<file path="src/rtl/rr_shi_rd_256.sv">
// Serial-in, word-out result reader.
// Collects WORD*NWORDS bits MSB first.
// Then streams the operand out low word first over a valid/ready handshake.
module rr_shi_rd_256 #(
  parameter int WORD   = 32,
  parameter int NWORDS = 8
) (
  input  logic            clk,
  input  logic            rst_n,
  input  logic            clr,
  input  logic            bit_in,
  input  logic            bit_we,
  input  logic            out_ready,
  output logic [WORD-1:0] dout,
  output logic            out_valid,
  output logic            done,
  output logic            ovf,
  output logic            busy
);

  localparam int TOTAL = WORD * NWORDS;
  localparam int BW    = $clog2(TOTAL + 1);
  localparam int WW    = (NWORDS > 1) ? $clog2(NWORDS) : 1;

  localparam logic [BW-1:0] BCNT_LAST = BW'(TOTAL - 1);
  localparam logic [WW-1:0] WCNT_LAST = WW'(NWORDS - 1);

  typedef enum logic {COLLECT, SEND} state_t;

  state_t           state, state_nxt;
  logic [TOTAL-1:0] sr;
  logic [BW-1:0]    bcnt;
  logic [WW-1:0]    wcnt;
  logic             hs;
  logic             last_bit;
  logic             last_word;

  assign hs        = (state == SEND) && out_ready;
  assign last_bit  = bit_we && (bcnt == BCNT_LAST);
  assign last_word = hs && (wcnt == WCNT_LAST);

  // Outputs are decoded straight from registers, so the first word is visible
  // in the cycle right after the edge that captured the final bit.
  assign out_valid = (state == SEND);
  assign busy      = (state == SEND);
  assign dout      = (state == SEND) ? sr[WORD-1:0] : '0;

  // State register.
  always_ff @(posedge clk or negedge rst_n) begin
    if (!rst_n) state <= COLLECT;
    else        state <= state_nxt;
  end

  // Next-state logic; clr forces COLLECT and overrides everything else.
  always_comb begin
    state_nxt = state;
    unique case (state)
      COLLECT: if (last_bit)  state_nxt = SEND;
      SEND:    if (last_word) state_nxt = COLLECT;
      default: state_nxt = COLLECT;
    endcase
    if (clr) state_nxt = COLLECT;
  end

  // Shift register, counters and flags.
  always_ff @(posedge clk or negedge rst_n) begin
    if (!rst_n) begin
      sr   <= '0;
      bcnt <= '0;
      wcnt <= '0;
      done <= 1'b0;
      ovf  <= 1'b0;
    end else if (clr) begin
      sr   <= '0;
      bcnt <= '0;
      wcnt <= '0;
      done <= 1'b0;
      ovf  <= 1'b0;
    end else begin
      done <= 1'b0;
      if (state == COLLECT) begin
        if (bit_we) begin
          sr <= {sr[TOTAL-2:0], bit_in};
          if (last_bit) begin
            bcnt <= '0;
            wcnt <= '0;
          end else begin
            bcnt <= bcnt + 1'b1;
          end
        end
      end else begin
        // Bits arriving while the operand is draining are dropped but flagged.
        if (bit_we) ovf <= 1'b1;
        if (hs) begin
          sr   <= {{WORD{1'b0}}, sr[TOTAL-1:WORD]};
          wcnt <= wcnt + 1'b1;
          done <= last_word;
        end
      end
    end
  end

endmodule

</file>
<file path="config.mk">
export PLATFORM = ihp-sg13g2
export DESIGN_NAME = rr_shi_rd_256
export DESIGN_NICKNAME = d
export VERILOG_FILES = /design/src/rtl/rr_shi_rd_256.sv
export SDC_FILE = /design/constraint.sdc
export NUM_CORES = 1
export LEC_CHECK = 0
export BUFFER_PORTS_ARGS = -buffer_cell sg13g2_buf_4
export CORE_ASPECT_RATIO = 0.6
export CORE_MARGIN = 25
export CORE_UTILIZATION = 60
export DETAILED_ROUTE_END_ITERATION = 6
export GPL_ROUTABILITY_DRIVEN = 1
export PLACE_DENSITY_LB_ADDON = 0.25
export SLEW_MARGIN = 15
export SYNTH_ARGS = -nofsm -noshare
export SYNTH_HDL_FRONTEND = slang
export SYNTH_SLANG_ARGS = --single-unit
</file>
<file path="constraint.sdc">
create_clock -name clk -period 1.5 [get_ports clk]
set_clock_uncertainty 0.2 [all_clocks]
set_input_delay 0.15 -clock clk [delete_from_list [all_inputs] [get_ports clk]]
set_output_delay 0.15 -clock clk [all_outputs]
set_load 0.02 [all_outputs]
</file>
<file path="ihp-sg13g2_excerpts/config.mk">
# Some lines of ihp-sg13g2/config.mk
# The design's config.mk overrides what is set with ?=.
export DONT_USE_CELLS += \
sg13g2_lgcp_1 \
sg13g2_sighold \
sg13g2_slgcp_1 \
sg13g2_dfrbp_2
export MIN_ROUTING_LAYER    ?= Metal2
export MAX_ROUTING_LAYER    ?= Metal5
</file>
<file path="ihp-sg13g2_excerpts/tech.lef">
# Some lines of ihp-sg13g2/lef/sg13g2_tech.lef
LAYER Metal1
  TYPE ROUTING ;
  DIRECTION HORIZONTAL ;
  PITCH 0.42 ;
  WIDTH 0.16 ;
END Metal1
LAYER Metal2
  TYPE ROUTING ;
  DIRECTION VERTICAL ;
  PITCH 0.48 ;
  WIDTH 0.20 ;
END Metal2
LAYER Metal3
  TYPE ROUTING ;
  DIRECTION HORIZONTAL ;
  PITCH 0.42 ;
  WIDTH 0.20 ;
END Metal3
LAYER Metal4
  TYPE ROUTING ;
  DIRECTION VERTICAL ;
  PITCH 0.48 ;
  WIDTH 0.20 ;
END Metal4
LAYER Metal5
  TYPE ROUTING ;
  DIRECTION HORIZONTAL ;
  PITCH 0.42 ;
  WIDTH 0.20 ;
END Metal5
# Some lines of ihp-sg13g2/lef/sg13g2_stdcell.lef
SITE CoreSite
  CLASS CORE ;
  SIZE 0.48 BY 3.78 ;
END CoreSite
</file>
<file path="ihp-sg13g2_excerpts/setRC.tcl">
# Some lines of ihp-sg13g2/setRC.tcl
# Resistance in kohm and capacitance in pF, per um of wire. Final timing uses extracted values instead.
set_layer_rc -layer Metal2 -resistance 2.53519E-03 -capacitance 1.69121E-04
set_layer_rc -layer Metal3 -resistance 1.54329E-03 -capacitance 1.82832E-04
set_layer_rc -layer Metal4 -resistance 6.31424E-04 -capacitance 1.66454E-04
set_layer_rc -layer Metal5 -resistance 6.84051E-04 -capacitance 8.57431E-05
set_wire_rc -signal -resistance 2.07259E-03 -capacitance 1.73072E-04
set_wire_rc -clock -resistance 2.48603E-03 -capacitance 1.44812E-04
</file>
<file path="ihp-sg13g2_excerpts/cells.lib">
/* An excerpt, not the whole library; the values are those that the flow read. It holds, for a
   selection of cell families, the type with the most total area after synthesis. Some cells of the
   worst setup path after synthesis are included. Some of that path's arcs have their delay table,
   with only the index points near the path's slews and loads. Where several tables fit an arc's
   edges, the slowest sets its delay; tables that set no delay on this path are left out. Other
   cells, attributes and tables are omitted. */
/* ihp-sg13g2/lib/sg13g2_stdcell_typ_1p20V_25C.lib */
library (sg13g2_stdcell_typ_1p20V_25C) {
  delay_model : table_lookup;
  capacitive_load_unit (1,pf);
  leakage_power_unit : "1pW";
  time_unit : "1ns";
  voltage_unit : "1V";
  nom_temperature : 25;
  nom_voltage : 1.2;
  operating_conditions (sg13g2_stdcell_typ_1p20V_25C) {
    process : 1;
    temperature : 25;
    voltage : 1.2;
  }
  lu_table_template (TIMING_DELAY_7x7ds1) {
    variable_1 : input_net_transition;
    variable_2 : total_output_net_capacitance;
  }
  cell (sg13g2_a21o_1) {
    area : 12.7008;
    cell_leakage_power : 158.296;
    pin (X) {
      direction : "output";
      function : "((A1*A2)+B1)";
      timing () {
        related_pin : "A2";
        timing_sense : positive_unate;
        timing_type : combinational;
        when : "!B1";
        cell_rise (TIMING_DELAY_7x7ds1) {
          index_1 ("0.0186, 0.0966, 0.174");
          index_2 ("0.001, 0.0234");
          values ( \
            "0.0846909, 0.155278", \
            "0.117911, 0.188922", \
            "0.142171, 0.214277" \
          );
        }
      }
    }
    pin (A1) {
      direction : "input";
      capacitance : 0.00271758;
    }
    pin (A2) {
      direction : "input";
      capacitance : 0.00280734;
    }
    pin (B1) {
      direction : "input";
      capacitance : 0.00263163;
    }
  }
  cell (sg13g2_buf_4) {
    area : 14.5152;
    pin (X) {
      direction : "output";
      function : "A";
      timing () {
        related_pin : "A";
        timing_sense : positive_unate;
        timing_type : combinational;
        cell_rise (TIMING_DELAY_7x7ds1) {
          index_1 ("0.0186, 0.0966");
          index_2 ("0.001, 0.0936");
          values ( \
            "0.0708627, 0.146472", \
            "0.112562, 0.189354" \
          );
        }
      }
    }
    pin (A) {
      direction : "input";
      capacitance : 0.00370215;
    }
  }
  cell (sg13g2_buf_8) {
    area : 23.5872;
    pin (X) {
      direction : "output";
      function : "A";
      timing () {
        related_pin : "A";
        timing_sense : positive_unate;
        timing_type : combinational;
        cell_rise (TIMING_DELAY_7x7ds1) {
          index_1 ("0.0186, 0.0966, 0.174");
          index_2 ("0.001, 0.1872, 0.312");
          values ( \
            "0.0558704, 0.128711, 0.172578", \
            "0.0936785, 0.167695, 0.211413", \
            "0.118276, 0.194256, 0.23788" \
          );
        }
      }
    }
    pin (A) {
      direction : "input";
      capacitance : 0.00856578;
    }
  }
  cell (sg13g2_dfrbpq_1) {
    area : 48.9888;
    cell_leakage_power : 510.516;
    pin (Q) {
      direction : "output";
      function : "IQ";
      timing () {
        related_pin : "CLK";
        timing_sense : non_unate;
        timing_type : rising_edge;
        cell_rise (TIMING_DELAY_7x7ds1) {
          index_1 ("0.0186, 0.0966, 0.174");
          index_2 ("0.0234, 0.039");
          values ( \
            "0.221556, 0.264872", \
            "0.259702, 0.303134", \
            "0.28525, 0.328671" \
          );
        }
      }
    }
    pin (CLK) {
      direction : "input";
      capacitance : 0.00276968;
    }
    pin (D) {
      direction : "input";
      capacitance : 0.00141962;
    }
    pin (RESET_B) {
      direction : "input";
      capacitance : 0.00508666;
    }
    ff (IQ,IQN) {
      clear : "RESET_B'";
      clocked_on : "CLK";
      next_state : "D";
    }
  }
  cell (sg13g2_nor2b_2) {
    area : 12.7008;
    pin (Y) {
      direction : "output";
      function : "!(A+!B_N)";
      timing () {
        related_pin : "A";
        timing_sense : negative_unate;
        timing_type : combinational;
        cell_fall (TIMING_DELAY_7x7ds1) {
          index_1 ("0.0186, 0.0966, 0.174");
          index_2 ("0.001, 0.0468");
          values ( \
            "0.0200522, 0.0762119", \
            "0.0392955, 0.122412", \
            "0.0494213, 0.157155" \
          );
        }
      }
    }
    pin (A) {
      direction : "input";
      capacitance : 0.00567165;
    }
    pin (B_N) {
      direction : "input";
      capacitance : 0.00268047;
    }
  }
  cell (sg13g2_nor3_2) {
    area : 16.3296;
    cell_leakage_power : 185.71;
    pin (Y) {
      direction : "output";
      function : "!(A+B+C)";
      timing () {
        related_pin : "B";
        timing_sense : negative_unate;
        timing_type : combinational;
        cell_rise (TIMING_DELAY_7x7ds1) {
          index_1 ("0.0186, 0.0966");
          index_2 ("0.001, 0.0468");
          values ( \
            "0.0646975, 0.269395", \
            "0.0892436, 0.298488" \
          );
        }
      }
    }
    pin (A) {
      direction : "input";
      capacitance : 0.00575969;
    }
    pin (B) {
      direction : "input";
      capacitance : 0.0057518;
    }
    pin (C) {
      direction : "input";
      capacitance : 0.00557185;
    }
  }
}
</file>
* Use of the excerpt's cells after synthesis *
instances and area
  cell type         count  area of all instances (µm²)
  dfrbpq_1          271    13276.0
  nor3_2            193    3151.6
  a21o_1            224    2845.0
  buf_4             33     479.0
  buf_8             8      188.7
  nor2b_2           1      12.7
  other types (22)  769    7665.8
  total             1499   27618.8

* Cell delays on the worst setup path before layout *
Ideal clock, no wire load.

start of the path
  path kind = reg2reg
  launch clock arrival = 0.0000 ns

arc by arc
  cell type  arc     edges       slew at the input (ns)  fanout  load (pF)  arc delay (ns)  arrival at the output (ns)
  dfrbpq_1   CLK->Q  rise->rise  0.0000                  3       0.0310     0.2336          0.2336
  buf_8      A->X    rise->rise  0.1336                  3       0.0171     0.1119          0.3454
  nor2b_2    A->Y    rise->fall  0.0276                  6       0.0228     0.0506          0.3960
  nor3_2     B->Y    fall->rise  0.0522                  1       0.0087     0.1101          0.5061
  buf_8      A->X    rise->rise  0.0932                  8       0.0675     0.1185          0.6245
  buf_4      A->X    rise->rise  0.0491                  10      0.0386     0.1181          0.7426
  buf_4      A->X    rise->rise  0.0557                  10      0.0285     0.1133          0.8559
  a21o_1     A2->X   rise->rise  0.0465                  1       0.0014     0.0979          0.9538

at the end point
  data arrival time = 0.9538 ns
  data required time = 1.1834 ns
  path slack = 0.2296 ns

==> results.json <==
{
  "io_pins": 42,
  "synth.avg_cell_area_um2": 18.4,
  "area_growth_pct": 14.1,
  "grt_overflow_total": 0,
  "syn-num-nets": 1505,
  "ys_seq_area_share_pct": 48.1,
  "netlist_top_cells_count": "dfrbpq_1, a21oi_1, a21o_1, nor2b_1, nor3_2",
  "fin_crit_sh_pct": 96.8,
  "p_leak_uw": 1.08,
  "path_clk_slew_ns": 0.03,
  "grt_max_degree": 9,
  "hpwl_mm": 32.4,
  "clk_latency_ns": 0.31,
  "fin_crit_ns": 1.45,
  "die_area_mm2": 0.0707,
  "fp.dieH_um": 216,
  "finalInstanceArea_mm2": 0.0315,
  "synth.cell_area_mm2": 0.0276,
  "fp.coreArea_mm2": 0.0449,
  "diodes": 0,
  "route.detailed.drc": 0,
  "numClockSinks": 271,
  "grt_pass1_vias": 11799,
  "drv_fanout": 0,
  "nets": 1779,
  "synthTopCellsByArea": "dfrbpq_1, nor3_2, a21o_1, a21oi_1, nor2b_1",
  "report.final.slew_viol_count": 0,
  "drive_above_1_share_pct": 23.5,
  "avgViaCountPerCell": 6.23,
  "p_seq_share_pct": 58.1,
  "peakVddDrop_v": 0.0169,
  "cp-end-kind": "register",
  "ys_ff_latch": 271,
  "drtIter0Drc": 452,
  "placed_area_mm2": 0.0290,
  "drtPass1Iterations": 4,
  "netlist_instances": 1499,
  "grt_pass1_wl_mm": 71.7,
  "synth_top_area_cell": "dfrbpq_1",
  "htree_levels": 3,
  "die_x_um": 327,
  "antenna_found_initial": 0,
  "hold_viol": 0,
  "required_ns": 1.49,
  "numCtsBuffers": 43,
  "routedWlPerCell_um": 24.5,
  "hold_slack_ns": 0.0663,
  "p_clk_share_pct": 38.5,
  "taps": 0,
  "synth_top_area_share_pct": 48.1,
  "dr_total_vias": 11075,
  "drt_wl_total_mm": 43.5,
  "status": "completed",
  "gp_congestion": 0.480,
  "io_buffers": 41,
  "detail-route-antenna-nets": 0,
  "power_density_mw_per_mm2": 535,
  "cts_tree": "done",
  "finalSetupViolCount": 0,
  "slew-limit-headroom_pct": 89.2,
  "root_buffer": "buf_8",
  "arrival_ns": 1.44,
  "initial_core_util_pct": 61.5,
  "fmax_mhz": 689,
  "p_sw_uw": 2580,
  "worst_pin_slew_ns": 0.270,
  "start_kind": "primary input",
  "post-route-util_pct": 70.1,
  "ys_warn_count": 1,
  "clock_path_buffers": 3,
  "maxCapViolCount": 0,
  "internal_power_uw": 14300,
  "core.rowCount": 43,
  "grt_usage_pct": 7.92,
  "p_sw_share_pct": 15.3,
  "rsz0062_at_grt": "yes",
  "synth_most_common_cell": "dfrbpq_1",
  "ys.flop_type": "dfrbpq_1",
  "ys_types": 28,
  "crit_type": "in2reg",
  "crit_fanout": 8,
  "p_comb_share_pct": 3.4,
  "hold_class": "in2reg",
  "fin_total_pwr_uw": 16900
}
-- metrics by stage --
step / setup TNS [ns] / cells / setup slack (ns)
after floorplan: 0 / 1499 / 0.230
after global placement: 0 / 1721 / 0.0865
after detailed placement: 0 / 1722 / 0.0123
after CTS: -0.0124 / 1777 / -0.00550
after global routing: -0.0657 / 1778 / -0.0213
final: 0 / 1778 / 0.0484
-- metal layers --
| metal | wire length (um) | track usage [%] | up-vias |
|---|---|---|---|
| Metal2 | 22700 | 18.2 | 5004 |
| Metal1 | - | - | 5985 |
| Metal4 | 466 | 0.0297 | 2 |
| Metal5 | 4 | 0 | - |
| Metal3 | 20300 | 13.8 | 84 |
-- area by class of cell --
class                      count  area (um^2)
sequential                   271        13300
clock buffer                  49         2030
fill                        1990        13400
timing repair buffer         375         4230
clock inverter                 1         5.44
multi-input combinational   1077        12000
inverter                       5         27.2
-- placed cells by master (no fill, tap or decap) --
cell type,n
nand3b_1,3
nor3_2,193
and4_1,2
and3_1,1
nor2b_2,1
nand3_1,3
nor2b_1,224
buf_1,198
buf_2,73
a21oi_1,228
nor3_1,34
nor4_1,2
a21o_1,224
nor4_2,1
buf_16,46
o21ai_1,40
and2_1,32
nand4_1,1
nor2_1,8
buf_8,56
dlygate4sd3_1,5
dfrbpq_1,270
xnor2_1,5
xor2_1,4
and2_2,1
or3_1,2
buf_4,46
nand2b_1,1
nand2_1,67
dfrbpq_2,1
inv_1,6
-- power groups by stage --
stage	Combinational [uW]	Sequential [uW]	Clock, uW
floorplan	391	9890	0
global placement	543	9890	0
detailed placement	555	9890	0
CTS	567	9800	6540
global route	620	9800	6800
finish	567	9800	6490
-- logic make-up (layout without fill, tap and decap cells) --
logic type / Yosys count / after routing / share of synthesized area [%]
buffers and inverters: 151 / 430 / 8.66
AND/OR/NAND/NOR: 576 / 576 / 23.7
AO/OA/AOI/OAI: 492 / 492 / 19.1
flip-flops: 271 / 271 / 48.1
XOR/XNOR: 9 / 9 / 0.473
-- final timing paths --
check	from	to	slack (ns)	cells past startpoint
worst min-delay path	bit_we	bcnt[0]$_DFFE_PN0P_	0.07	5
worst max register to register	busy$_DFF_PN0_	sr[209]$_DFFE_PN0P_	0.06	9
min in group asynchronous	rst_n	sr[79]$_DFFE_PN0P_	0.37	3
max in group asynchronous	rst_n	wcnt[2]$_DFFE_PN0P_	0.35	4
worst min register to register	ovf$_DFFE_PN0P_	ovf$_DFFE_PN0P_	0.09	2
worst max-delay path	clr	sr[221]$_DFFE_PN0P_	0.05	7
-- registers in the layout (all words and copies together), names as in the netlist --
register / flops
done: 1
sr: 256
busy: 1
wcnt: 3
ovf: 1
bcnt: 9
-- worst max-delay path, stage by stage --
cell           delay, ns
dlygate4sd3_1       0.36
buf_4               0.13
buf_2               0.14
buf_1               0.21
buf_1               0.23
nor3_1              0.10
a21o_1              0.12
-- repair_timing --
item / 4_1_cts / 5_1_grt
setup buffers: 0 / 1
setup endpoints to repair: 32 / 36
gates resized for setup: 31 / 31
cloned: 0 / 0
hold buffers: 5 / 0
hold endpoints to repair: 21 / 0
pin swaps: 0 / 1
Note: power is estimated with default switching activity, not from simulation.
